## config.mk

```make
export PLATFORM = ihp-sg13g2
export DESIGN_NAME = alu_issue_stage
export DESIGN_NICKNAME = d
export VERILOG_FILES = /design/src/rtl/alu_issue_pkg.sv /design/src/rtl/alu_issue_decode.sv /design/src/rtl/alu_issue_stage.sv
export SDC_FILE = /design/constraint.sdc
export NUM_CORES = 1
export LEC_CHECK = 0
export ABC_AREA = 0
export BUFFER_PORTS_ARGS = -buffer_cell sg13g2_buf_2
export CAP_MARGIN = 25
export CORE_MARGIN = 22
export CORE_UTILIZATION = 53
export DETAILED_ROUTE_END_ITERATION = 8
export PLACE_DENSITY = 0.87
export REMOVE_ABC_BUFFERS = 1
export SYNTH_ARGS = -nofsm -noshare
export SYNTH_HDL_FRONTEND = slang
export SYNTH_SLANG_ARGS = --single-unit
```

## constraint.sdc

```tcl
create_clock -name clk -period 2 [get_ports clk]
set_input_delay 0.4 -clock clk [delete_from_list [all_inputs] [get_ports clk]]
set_output_delay 0.4 -clock clk [all_outputs]
set_load 0.01 [all_outputs]
```

## src/rtl/alu_issue_pkg.sv

```systemverilog
// alu_issue_pkg
// Shared definitions for the ALU issue/capture stage: datapath width, the
// 4-bit ALU opcode encoding (names match the ALU itself), and the MIPS
// primary opcode / R-type funct values recognised by the decoder.
// No ports; imported by alu_issue_decode and alu_issue_stage.
package alu_issue_pkg;

  localparam int DATA_WIDTH = 32;

  typedef enum logic [3:0] {
    AND          = 4'b0000,
    OR           = 4'b0001,
    ADD          = 4'b0010,
    LF_16        = 4'b0011,
    UNSIGNED_SLT = 4'b0100,
    SLL          = 4'b0101,
    SUB          = 4'b0110,
    SIGNED_SLT   = 4'b0111,
    NOR          = 4'b1001,
    XOR          = 4'b1010,
    SRA          = 4'b1011,
    SRL          = 4'b1100
  } alu_op_t;

  // Primary opcodes
  localparam logic [5:0] OP_RTYPE = 6'h00;
  localparam logic [5:0] OP_ADDI  = 6'h08;
  localparam logic [5:0] OP_ADDIU = 6'h09;
  localparam logic [5:0] OP_SLTI  = 6'h0A;
  localparam logic [5:0] OP_SLTIU = 6'h0B;
  localparam logic [5:0] OP_ANDI  = 6'h0C;
  localparam logic [5:0] OP_ORI   = 6'h0D;
  localparam logic [5:0] OP_XORI  = 6'h0E;
  localparam logic [5:0] OP_LUI   = 6'h0F;

  // R-type funct codes
  localparam logic [5:0] FN_SLL  = 6'h00;
  localparam logic [5:0] FN_SRL  = 6'h02;
  localparam logic [5:0] FN_SRA  = 6'h03;
  localparam logic [5:0] FN_SLLV = 6'h04;
  localparam logic [5:0] FN_SRLV = 6'h06;
  localparam logic [5:0] FN_SRAV = 6'h07;
  localparam logic [5:0] FN_ADD  = 6'h20;
  localparam logic [5:0] FN_ADDU = 6'h21;
  localparam logic [5:0] FN_SUB  = 6'h22;
  localparam logic [5:0] FN_SUBU = 6'h23;
  localparam logic [5:0] FN_AND  = 6'h24;
  localparam logic [5:0] FN_OR   = 6'h25;
  localparam logic [5:0] FN_XOR  = 6'h26;
  localparam logic [5:0] FN_NOR  = 6'h27;
  localparam logic [5:0] FN_SLT  = 6'h2A;
  localparam logic [5:0] FN_SLTU = 6'h2B;

endpackage

```

## src/rtl/alu_issue_decode.sv

```systemverilog
// alu_issue_decode
// Purely combinational decoder: turns a MIPS instruction plus its rs/rt
// operand values into the ALU opcode, A/B operands, destination register,
// write enable and an illegal-instruction flag.
// Ports:
//   instr   in  32  instruction word
//   rs_val  in  DW  value of register rs
//   rt_val  in  DW  value of register rt
//   op      out 4   ALU opcode
//   a, b    out DW  ALU operands
//   dest    out 5   destination register index
//   we      out 1   register write enable (legal and dest != 0)
//   illegal out 1   instruction outside the decode set
module alu_issue_decode
  import alu_issue_pkg::*;
(
  input  logic [31:0]           instr,
  input  logic [DATA_WIDTH-1:0] rs_val,
  input  logic [DATA_WIDTH-1:0] rt_val,
  output alu_op_t               op,
  output logic [DATA_WIDTH-1:0] a,
  output logic [DATA_WIDTH-1:0] b,
  output logic [4:0]            dest,
  output logic                  we,
  output logic                  illegal
);

  logic [5:0]            opcode;
  logic [4:0]            rt_idx;
  logic [4:0]            rd_idx;
  logic [4:0]            shamt;
  logic [5:0]            funct;
  logic [15:0]           imm;
  logic [DATA_WIDTH-1:0] imm_sext;
  logic [DATA_WIDTH-1:0] imm_zext;
  logic [DATA_WIDTH-1:0] shamt_ext;
  logic                  legal;

  // rs index (instr[25:21]) only matters through rs_val, so it is not split out
  assign opcode    = instr[31:26];
  assign rt_idx    = instr[20:16];
  assign rd_idx    = instr[15:11];
  assign shamt     = instr[10:6];
  assign funct     = instr[5:0];
  assign imm       = instr[15:0];
  assign imm_sext  = {{(DATA_WIDTH-16){imm[15]}}, imm};
  assign imm_zext  = {{(DATA_WIDTH-16){1'b0}}, imm};
  assign shamt_ext = {{(DATA_WIDTH-5){1'b0}}, shamt};

  // Field selection per instruction class; anything unrecognised collapses
  // to a harmless AND of zeros with no destination.
  always_comb begin
    op    = AND;
    a     = '0;
    b     = '0;
    dest  = '0;
    legal = 1'b0;
    case (opcode)
      OP_RTYPE: begin
        legal = 1'b1;
        dest  = rd_idx;
        b     = rt_val;
        a     = rs_val;
        case (funct)
          FN_SLL:          begin op = SLL; a = shamt_ext; end
          FN_SRL:          begin op = SRL; a = shamt_ext; end
          FN_SRA:          begin op = SRA; a = shamt_ext; end
          FN_SLLV:         op = SLL;
          FN_SRLV:         op = SRL;
          FN_SRAV:         op = SRA;
          FN_ADD, FN_ADDU: op = ADD;
          FN_SUB, FN_SUBU: op = SUB;
          FN_AND:          op = AND;
          FN_OR:           op = OR;
          FN_XOR:          op = XOR;
          FN_NOR:          op = NOR;
          FN_SLT:          op = SIGNED_SLT;
          FN_SLTU:         op = UNSIGNED_SLT;
          default:         legal = 1'b0;
        endcase
      end
      OP_ADDI, OP_ADDIU: begin legal = 1'b1; op = ADD;          a = rs_val; b = imm_sext; dest = rt_idx; end
      OP_SLTI:           begin legal = 1'b1; op = SIGNED_SLT;   a = rs_val; b = imm_sext; dest = rt_idx; end
      OP_SLTIU:          begin legal = 1'b1; op = UNSIGNED_SLT; a = rs_val; b = imm_sext; dest = rt_idx; end
      OP_ANDI:           begin legal = 1'b1; op = AND;          a = rs_val; b = imm_zext; dest = rt_idx; end
      OP_ORI:            begin legal = 1'b1; op = OR;           a = rs_val; b = imm_zext; dest = rt_idx; end
      OP_XORI:           begin legal = 1'b1; op = XOR;          a = rs_val; b = imm_zext; dest = rt_idx; end
      // The ALU itself moves B[15:0] into the upper half for LUI
      OP_LUI:            begin legal = 1'b1; op = LF_16;        a = '0;     b = imm_zext; dest = rt_idx; end
      default:           legal = 1'b0;
    endcase
    if (!legal) begin
      op   = AND;
      a    = '0;
      b    = '0;
      dest = '0;
    end
  end

  assign we      = legal && (dest != 5'd0);
  assign illegal = !legal;

endmodule

```

## src/rtl/alu_issue_stage.sv

```systemverilog
// alu_issue_stage
// Two-register issue/capture stage in front of the ALU. An accepted
// instruction is decoded into the EX register (which drives the ALU), and
// the ALU's combinational result is captured into the WB register together
// with its destination, write enable and illegal flag.
// Optional feature macro: ALU_BYPASS_EN -- forwards in-flight results
// (EX entry first, then WB entry) onto rs/rt at accept time.
// Ports:
//   clk, resetn                 clock, asynchronous active-low reset
//   in_valid/in_ready           upstream handshake
//   in_instr, in_rs_val/rt_val  instruction and register-file operands
//   alu_a, alu_b, alu_op        ALU inputs (EX register)
//   alu_result                  combinational ALU output
//   out_valid/out_ready         downstream handshake
//   out_result, out_dest,
//   out_we, out_illegal         captured writeback entry (WB register)
module alu_issue_stage
  import alu_issue_pkg::*;
(
  input  logic                  clk,
  input  logic                  resetn,
  input  logic                  in_valid,
  output logic                  in_ready,
  input  logic [31:0]           in_instr,
  input  logic [DATA_WIDTH-1:0] in_rs_val,
  input  logic [DATA_WIDTH-1:0] in_rt_val,
  output logic [DATA_WIDTH-1:0] alu_a,
  output logic [DATA_WIDTH-1:0] alu_b,
  output logic [3:0]            alu_op,
  input  logic [DATA_WIDTH-1:0] alu_result,
  output logic                  out_valid,
  input  logic                  out_ready,
  output logic [DATA_WIDTH-1:0] out_result,
  output logic [4:0]            out_dest,
  output logic                  out_we,
  output logic                  out_illegal
);

  logic                  ex_valid;
  logic [4:0]            ex_dest;
  logic                  ex_we;
  logic                  ex_illegal;

  logic                  w_ready;
  logic                  ex_ready;
  logic                  accept;
  logic                  advance;

  logic [DATA_WIDTH-1:0] rs_eff;
  logic [DATA_WIDTH-1:0] rt_eff;

  alu_op_t               dec_op;
  logic [DATA_WIDTH-1:0] dec_a;
  logic [DATA_WIDTH-1:0] dec_b;
  logic [4:0]            dec_dest;
  logic                  dec_we;
  logic                  dec_illegal;

  // A stage can take new data when it is empty or its occupant leaves this
  // cycle, so a full pipeline still streams one instruction per cycle.
  assign w_ready  = !out_valid || out_ready;
  assign ex_ready = !ex_valid || w_ready;
  assign in_ready = ex_ready;
  assign accept   = in_valid && ex_ready;
  assign advance  = ex_valid && w_ready;

`ifdef ALU_BYPASS_EN
  logic [4:0] rs_idx;
  logic [4:0] rt_idx;

  assign rs_idx = in_instr[25:21];
  assign rt_idx = in_instr[20:16];

  // The youngest producer wins: the EX entry's result is still on the ALU
  // output, the older WB entry is in out_result. $0 is never forwarded.
  function automatic logic [DATA_WIDTH-1:0] fwd(
    input logic [4:0]            idx,
    input logic [DATA_WIDTH-1:0] rf_val,
    input logic                  exv,
    input logic                  exw,
    input logic [4:0]            exd,
    input logic [DATA_WIDTH-1:0] exr,
    input logic                  wbv,
    input logic                  wbw,
    input logic [4:0]            wbd,
    input logic [DATA_WIDTH-1:0] wbr
  );
    logic [DATA_WIDTH-1:0] val;
    val = rf_val;
    if (idx != 5'd0) begin
      if (exv && exw && (exd == idx)) begin
        val = exr;
      end else if (wbv && wbw && (wbd == idx)) begin
        val = wbr;
      end
    end
    return val;
  endfunction

  assign rs_eff = fwd(rs_idx, in_rs_val, ex_valid, ex_we, ex_dest, alu_result,
                      out_valid, out_we, out_dest, out_result);
  assign rt_eff = fwd(rt_idx, in_rt_val, ex_valid, ex_we, ex_dest, alu_result,
                      out_valid, out_we, out_dest, out_result);
`else
  assign rs_eff = in_rs_val;
  assign rt_eff = in_rt_val;
`endif

  alu_issue_decode u_decode (
    .instr   (in_instr),
    .rs_val  (rs_eff),
    .rt_val  (rt_eff),
    .op      (dec_op),
    .a       (dec_a),
    .b       (dec_b),
    .dest    (dec_dest),
    .we      (dec_we),
    .illegal (dec_illegal)
  );

  // EX register: data fields load only on accept so the ALU inputs stay
  // quiet while the stage is empty.
  always_ff @(posedge clk or negedge resetn) begin
    if (!resetn) begin
      ex_valid   <= 1'b0;
      alu_a      <= '0;
      alu_b      <= '0;
      alu_op     <= AND;
      ex_dest    <= '0;
      ex_we      <= 1'b0;
      ex_illegal <= 1'b0;
    end else if (accept) begin
      ex_valid   <= 1'b1;
      alu_a      <= dec_a;
      alu_b      <= dec_b;
      alu_op     <= dec_op;
      ex_dest    <= dec_dest;
      ex_we      <= dec_we;
      ex_illegal <= dec_illegal;
    end else if (advance) begin
      ex_valid   <= 1'b0;
    end
  end

  // WB register: capture the ALU output as the EX entry moves on; a pop and
  // a push in the same cycle simply replace the entry.
  always_ff @(posedge clk or negedge resetn) begin
    if (!resetn) begin
      out_valid   <= 1'b0;
      out_result  <= '0;
      out_dest    <= '0;
      out_we      <= 1'b0;
      out_illegal <= 1'b0;
    end else if (advance) begin
      out_valid   <= 1'b1;
      out_result  <= alu_result;
      out_dest    <= ex_dest;
      out_we      <= ex_we;
      out_illegal <= ex_illegal;
    end else if (out_valid && out_ready) begin
      out_valid   <= 1'b0;
    end
  end

endmodule

```

After elaboration in Yosys (flattened, before gate mapping)
Cells that the tools add are included.

Input port bits: 132. Flip-flop bits (word level): 116.

Reduce and logical (&&, ||, !) cells: 26. Mux-type cells: 16. Equality and inequality tests: 23.

Operators by type and width (number): $mux W32 (3); $pmux W32 S3 (1); $pmux W32 S2 (1); $eq A6 B6 Y1 const B (10); $eq A6 B4 Y1 const B (8); $pmux W4 S10 (1); $pmux W4 S7 (1); $eq A6 B3 Y1 const B (3); $reduce_or A16 Y1 (1); $eq A6 B2 Y1 const B (2); $logic_not A6 Y1 (2); $reduce_or A2 Y1 (6); $pmux W5 S2 (1); $reduce_or A4 Y1 (2); $reduce_or A8 Y1 (1); $reduce_or A7 Y1 (1); $mux W1 (5); $mux W5 (1); $reduce_bool A5 Y1 (1); $logic_and A1 B1 Y1 (4); $mux W4 (1); $reduce_bool A2 Y1 (2); $logic_not A1 Y1 (3); $reduce_or A3 Y1 (1); other kinds (2) (3).

Depth between registers and ports, before layout
Gate-level depths: netlist of run 1.

Word-level depth: 7. Depth in mapped cells: 8.

By module
From an unflattened synthesis of run 1, not the netlist that was laid out.

Cell total of the unflattened synthesis: 433. Area, all modules: 10043.5 um^2.

Modules (own cells, without submodules): alu_issue_stage (times used 1, cells each 248, area an instance 8184.8 um^2); alu_issue_decode (times used 1, cells each 185, area an instance 1858.7 um^2).

Worst setup path before layout of run 1
OpenSTA, ideal clock, no wires.

Kind: input port to flip-flop. From: input port in_instr[28]. To: register alu_b[0]. Setup slack: 662 ps. Library setup time: 117 ps. Path buffers: 4. Cell stages on the path: 8. Data arrival time: 1222 ps. Path through: buf_4 > nor4_2 > and2_1 > buf_4 > and3_1 > buf_2 > buf_4 > a21o_1.

Longest elaborated chain between the ends: 4. Elaborated cells on any way between the ends: 15. Those cells by class: eq/ne: 8; mux: 3; reduce/logical: 4.

RTL lines: start: declaration (line alu_issue_stage.sv:24) `input logic [31:0] in_instr,`; $eq A6 B4 Y1 (line alu_issue_decode.sv:58) `case (opcode)`; $reduce_or A8 Y1 (no source line) or $reduce_or A4 Y1 (tied branches); $pmux W1 S2 or $pmux W32 S3 (tied branches) (line alu_issue_decode.sv:58); $mux W32 (*) (line alu_issue_decode.sv:92) `if (!legal) begin`; end signal: assignment (line alu_issue_stage.sv:127) `alu_b <= '0;`; end signal: assignment (line alu_issue_stage.sv:135) `alu_b <= dec_b;`; end: declaration (line alu_issue_stage.sv:28) `output logic [DATA_WIDTH-1:0] alu_b,`.

Mark *: on every way between the ends. The rest lies on a longest branch, timed or not. A chain may end at the register's enable or synchronous reset.

Final worst setup path of run 1
From: input port in_instr[1]. To: register alu_a[14].

Longest elaborated chain between the ends: 5. Elaborated cells on any way between the ends: 23. Those cells by class: eq/ne: 15; mux: 5; reduce/logical: 3.

RTL lines: $eq A6 B2 Y1, or another cell as far along (line alu_issue_decode.sv:64) `case (funct)`; $reduce_or A16 Y1 (no source line) or $reduce_or A3 Y1 (tied branches); $mux W1 or $mux W32 (tied branches) (line alu_issue_decode.sv:64); $pmux W1 S2 or $pmux W32 S2 (tied branches) (line alu_issue_decode.sv:58); $mux W32 (*) (line alu_issue_decode.sv:92); end signal: assignment (line alu_issue_stage.sv:126) `alu_a <= '0;`; end signal: assignment (line alu_issue_stage.sv:134) `alu_a <= dec_a;`; end: declaration (line alu_issue_stage.sv:27) `output logic [DATA_WIDTH-1:0] alu_a,`.

Marks and branches as above.

==> results of run 1 <==
-- worst max-delay path by stage --
stage	startpoint	end	slack, ps	cells after the start
2_1_floorplan	out_ready	alu_b[0]$_DFFE_PN0P_	-330	5
3_3_place_gp	in_instr[1]	alu_a[19]$_DFFE_PN0P_	300	7
6_report	in_instr[1]	alu_a[14]$_DFFE_PN0P_	620	7
4_1_cts	in_instr[1]	alu_a[14]$_DFFE_PN0P_	660	7
3_5_place_dp	in_instr[1]	alu_a[15]$_DFFE_PN0P_	250	7
5_1_grt	in_instr[1]	alu_a[27]$_DFFE_PN0P_	510	7
-- synth_stat cells (all sizes together) --
master | count | area [um^2]
a21o | 18 | 228.6
a21oi | 39 | 359.3
a221oi | 1 | 14.52
a22oi | 16 | 173.6
and2 | 25 | 226.8
and3 | 1 | 12.70
buf | 35 | 402.8
dfrbpq | 116 | 5683
inv | 46 | 252.2
mux2 | 39 | 707.6
nand2 | 81 | 587.9
nand2b | 5 | 45.36
nand3 | 3 | 27.22
nand3b | 4 | 50.80
nor2 | 4 | 32.66
nor2b | 9 | 81.65
nor3 | 2 | 18.14
nor4 | 4 | 54.43
o21ai | 64 | 580.6
or4 | 1 | 14.52
-- per-stage QoR --
step | util | instance area (um^2)
floorplan | - | 9152
finish | 0.7153 | 12670
CTS | 0.7153 | 12670
global placement | 0.6633 | 11750
global route | 0.7153 | 12670
detailed placement | 0.6633 | 11750
-- routing by layer --
layer   global-route usage  vias to the layer above
Metal2              0.2715                     2254
Metal3              0.1612                      118
Metal1                   -                     2454
Metal4            0.003905                        4
Metal5                   0                        -
-- final cells by class --
cell class / count / share of cell area
clock buffers: 49 / 0.06757
clock inverters: 12 / 0.005154
inverters: 46 / 0.01990
multi-input cells: 316 / 0.2538
flip-flops and latches: 116 / 0.4484
repair buffers: 298 / 0.2052
-- report_power, final --
part           switching [mW]  internal [mW]
logic                   0.325          0.315
registers              0.0720           3.38
clock network           0.745           1.20
-- registers in the layout, summed over array words and instances, names as in the netlist --
name	flops
alu_b	32
out_we	1
out_dest	5
out_illegal	1
out_result	32
ex_valid	1
ex_we	1
out_valid	1
ex_dest	5
ex_illegal	1
alu_a	32
alu_op	4
-- cell families (layout without fill, tap and decap cells) --
| family | Yosys count | count (layout) | share of synthesized area |
|---|---|---|---|
| buffers and inverters | 81 | 405 | 0.06856 |
| DFF | 116 | 116 | 0.5948 |
| AOI/OAI and AO/OA | 138 | 138 | 0.1420 |
| and+or+nand+nor | 139 | 139 | 0.1206 |
| muxes | 39 | 39 | 0.07406 |
-- critical path, delay by kind of cell --
kind | cells | cell delay (ps)
buffers and inverters | 2 | 330
AND/OR/NAND/NOR | 1 | 110
AO/OA/AOI/OAI | 4 | 820
==> results.cfg, run 1 <==
[setup_path]
path_class = primary input to flop
critPathCaptureType = flop
critical_path_arrival_ps = 1670
cp.required_ps = 2290
reg2reg_to = alu_a[18]$_DFFE_PN0P_
slowest_delay_ps = 410
crit_top_cell = o21ai_1
r2r_cells = 7
timing.reg2reg.setup_slack_ps = 680
crit_fanout = 7
reg2reg_from = out_valid$_DFFE_PN0P_
setup.worst_path.start_class = primary input
cp_cell_sequence = buf_2 -> nor2b_1 -> o21ai_1 -> a221oi_1 -> o21ai_1 -> buf_1 -> o21ai_1
worst_path_max_delay_cell = o21ai_1

[clocking]
clock_latency_ps = 420
h-tree-depth = 5
cts_buffer_depth = 3
cts-resized-gates = 0
cts_tree = built
cts_hold_buf = 0
cts.sinks = 116
clk_pin_slew_ps = 40
cts-root-buf = buf_4
cts_buffers = 49
post_cts.repair.setup_buffers = 0

[cells_and_area]
n_fill_cell = 783
fin_nets = 959
final_common_cell = buf_2
final_cells = 837
drive_above_1_share = 0.3513
antennaDiodeCount = 0
seq_area_um2 = 5683
final_cell_mix = 241 x buf_2, 116 x dfrbpq_1, 81 x nand2_1
area_growth_pct = 32.64
multi_input_area_um2 = 3217

[worst_hold_path]
min_to = alu_a[25]$_DFFE_PN0P_
hp-class = primary input to flop
hp-start = in_rs_val[25]
hold_depth = 3

[timing]
hold_viol = 0
max_freq_mhz = 726.3
fin_skew_ps = 8.219
timing.final.crit_share = 0.6884
worst_slack_ps = 623.2
slew_headroom = 0.8146
rsz0062_at_grt = no
setup_violations = 0
min_period_ps = 1377
drv_fanout = 1
holdWs_ps = 156.9
finalSetupTns_ps = 0
drv_slew = 0
tightest_slew_ps = 464.9

[routing]
route.metal3.wl_mm = 11.16
dr.max_layer_used = Metal5
drtIter0Drc = 235
wl_per_cell_um = 30.42
drt-total-wl_mm = 25.46
route.detailed.drc = 0
metal4WireLength_um = 750
first_pass_iters = 4
ant_nets = 0
wl_metal2_mm = 13.53
viasPerCell = 5.771
dr_total_vias = 4830

[placement]
portBuffers = 235
hpwl_mm = 20.02
gp_congestion = 0.6205
pre_cts_ws_ps = 246.2
place_inst = 776

[global_route]
overflow = 0
grt_pass1_vias = 4938
grt_pass1_wl_mm = 37.08
grt_max_degree = 17
antenna_found_initial = 0
grtUsageTotal = 0.1057

[floorplanning]
chipWidth_um = 178.3
start_util = 0.5393
die_area_um2 = 31780
ios = 241
core_area_um2 = 17720
taps = 0
num_rows = 35
fp.dieH_um = 178.3

[yosys]
netlist_area_um2 = 9555
avgSynthCellArea_um2 = 18.63
ys_seq_area_frac = 0.5948
synthCells = 513
ys_warn_count = 1
synth_cell_type_count = 27
ys_ff_latch = 116

[power]
ir_worst_vdd_v = 0.004999
power_density_nw_per_um2 = 476.5
power.leakage_nw = 413.2
total_power_mw = 6.039

[run_status]
outcome = finished, violations left
violations = fanout limit

[flow_run]
drv_cap = 0
Power figures use the tool's default switching activity.
==> run 2, diff against run 1 <==
--- a/config.mk
+++ b/config.mk
@@ -9,9 +9,9 @@
 export BUFFER_PORTS_ARGS = -buffer_cell sg13g2_buf_2
 export CAP_MARGIN = 25
 export CORE_MARGIN = 22
-export CORE_UTILIZATION = 53
+export CORE_UTILIZATION = 49
 export DETAILED_ROUTE_END_ITERATION = 8
-export PLACE_DENSITY = 0.87
+export PLACE_DENSITY = 0.82
 export REMOVE_ABC_BUFFERS = 1
 export SYNTH_ARGS = -nofsm -noshare
 export SYNTH_HDL_FRONTEND = slang
==> constraint.sdc (replaced) <==
create_clock -name clk -period 1.4 [get_ports clk]
set_input_delay 0.28 -clock clk [delete_from_list [all_inputs] [get_ports clk]]
set_output_delay 0.28 -clock clk [all_outputs]
set_load 0.01 [all_outputs]
==> results.cfg, run 2 (synthesis results as in run 1) <==
[global_route]
grt_max_degree = 17
overflow = 0
antenna_found_initial = 0
grt_pass1_vias = 4958
grtUsageTotal = 0.1008
grt_pass1_wl_mm = 37.63

[routing]
metal4WireLength_um = 747
viasPerCell = 5.685
first_pass_iters = 4
route.detailed.drc = 0
ant_nets = 0
wl_metal2_mm = 13.73
dr_total_vias = 4855
route.metal3.wl_mm = 11.37
wl_per_cell_um = 30.26
drt-total-wl_mm = 25.85
drtIter0Drc = 254

[cells_and_area]
n_fill_cell = 824
final_cell_mix = 249 x buf_2, 116 x dfrbpq_1, 81 x nand2_1
antennaDiodeCount = 0
drive_above_1_share = 0.3595
final_core_utilization = 0.7144
reg_top3 = alu_a (32), alu_b (32), out_result (32)
area_growth_pct = 41.63
fin_nets = 976
final_common_cell = buf_2

[power]
p_int_mw = 8.709
seq_power_share = 0.465
power.leakage_nw = 463.1
ir_worst_vdd_v = 0.009585
switching_share = 0.1804
switching_power_mw = 1.917
power_density_nw_per_um2 = 785.3
p_clk_frac = 0.447
combPwrFrac = 0.087

[run_status]
outcome = finished, violations left
violations = fanout limit

[worst_hold_path]
hp-class = primary input to flop

[clocking]
clk_pin_slew_ps = 20
cts_hold_buf = 0
cts.sinks = 116
cts_buffer_depth = 3
cts_buffers = 49
clock_latency_ps = 360
cts-resized-gates = 0
post_cts.repair.setup_buffers = 0
cts_tree = built
h-tree-depth = 5
cts-root-buf = buf_8

[setup_path]
crit_fanout = 8
critical_path_arrival_ps = 1360
cp.required_ps = 1630
critPathCaptureType = flop
path_class = flop to flop
timing.reg2reg.setup_slack_ps = 270
setup.worst_path.start_class = flop

[floorplanning]
core_area_um2 = 18940
fp.dieH_um = 183.6
start_util = 0.5044
num_rows = 36
chipWidth_um = 183.6
taps = 0
ios = 241
die_area_um2 = 33720

[placement]
pre_cts_ws_ps = -35.16
hpwl_mm = 20.26
gp_congestion = 0.6068
portBuffers = 235

[timing]
drv_slew = 0
tightest_slew_ps = 240.0
timing.final.crit_share = 0.8037
worst_slack_ps = 274.8
min_period_ps = 1125
setup_violations = 0
finalSetupTns_ps = 0
rsz0062_at_grt = no
fin_skew_ps = 5.406
hold_viol = 0
max_freq_mhz = 888.7
drv_fanout = 1
slew_headroom = 0.9043

[flow_run]
drv_cap = 0
[run 2: changes by cell type in the layout (fill, tap and decap cells not counted)]
cell | previous run | this run
buf_1 | 57 | 61
buf_16 | 0 | 16
buf_2 | 241 | 249
buf_4 | 33 | 1
buf_8 | 16 | 37
[run 2: area by class of cell]
cell class              instances  area, um^2  area share
clock inverters                12       65.32    0.004827
clock buffers                  49        1504      0.1112
inverters                      46       252.2     0.01864
repair buffers                315        2811      0.2077
multi-input cells             316        3217      0.2377
flip-flops and latches        116        5683      0.4200
[run 2: final timing paths]
| check | start | end | depth (start not counted) |
|---|---|---|---|
| max | out_valid$_DFFE_PN0P_ | out_result[31]$_DFFE_PN0P_ | 5 |
| min | in_rs_val[30] | alu_a[30]$_DFFE_PN0P_ | 3 |
| max reg2reg | out_valid$_DFFE_PN0P_ | out_result[31]$_DFFE_PN0P_ | 5 |
| min reg2reg | out_we$_DFFE_PN0P_ | out_we$_DFFE_PN0P_ | 2 |
| max in group asynchronous | resetn | alu_b[26]$_DFFE_PN0P_ | 3 |
| min in group asynchronous | resetn | alu_a[5]$_DFFE_PN0P_ | 2 |
[run 2: layer usage]
| layer | GRT usage | vias to the layer above | part of all wire |
|---|---|---|---|
| Metal4 | 0.001205 | 0 | 0.029 |
| Metal3 | 0.1567 | 122 | 0.44 |
| Metal1 | - | 2486 | - |
| Metal2 | 0.2572 | 2247 | 0.53 |
| Metal5 | 0 | - | 0 |
[run 2: power by group through the flow]
stage	Combinational (mW)	Sequential, mW	Clock (mW)
after floorplan	0.331	5.01	0
after global placement	0.897	4.95	0
after detailed placement	0.919	4.97	0
after CTS	0.934	4.94	4.79
after global routing	1.01	4.96	4.97
final	0.929	4.94	4.75
[run 2: through the flow]
stage	cell area [um^2]	instances	power, mW	hold WS (ps)
after floorplan	9152	478	5.342	262.3
after global placement	11960	793	5.849	271.3
after detailed placement	11960	793	5.886	275.1
after CTS	13530	854	10.66	74.96
after global routing	13530	854	10.94	59.89
final	13530	854	10.63	91.77
[run 2: worst max-delay path: stages (launching register included)]
cell      delay [ps]
dfrbpq_1         190
nand2b_1          90
nand2_1           80
buf_2            160
buf_1            240
mux2_1           220
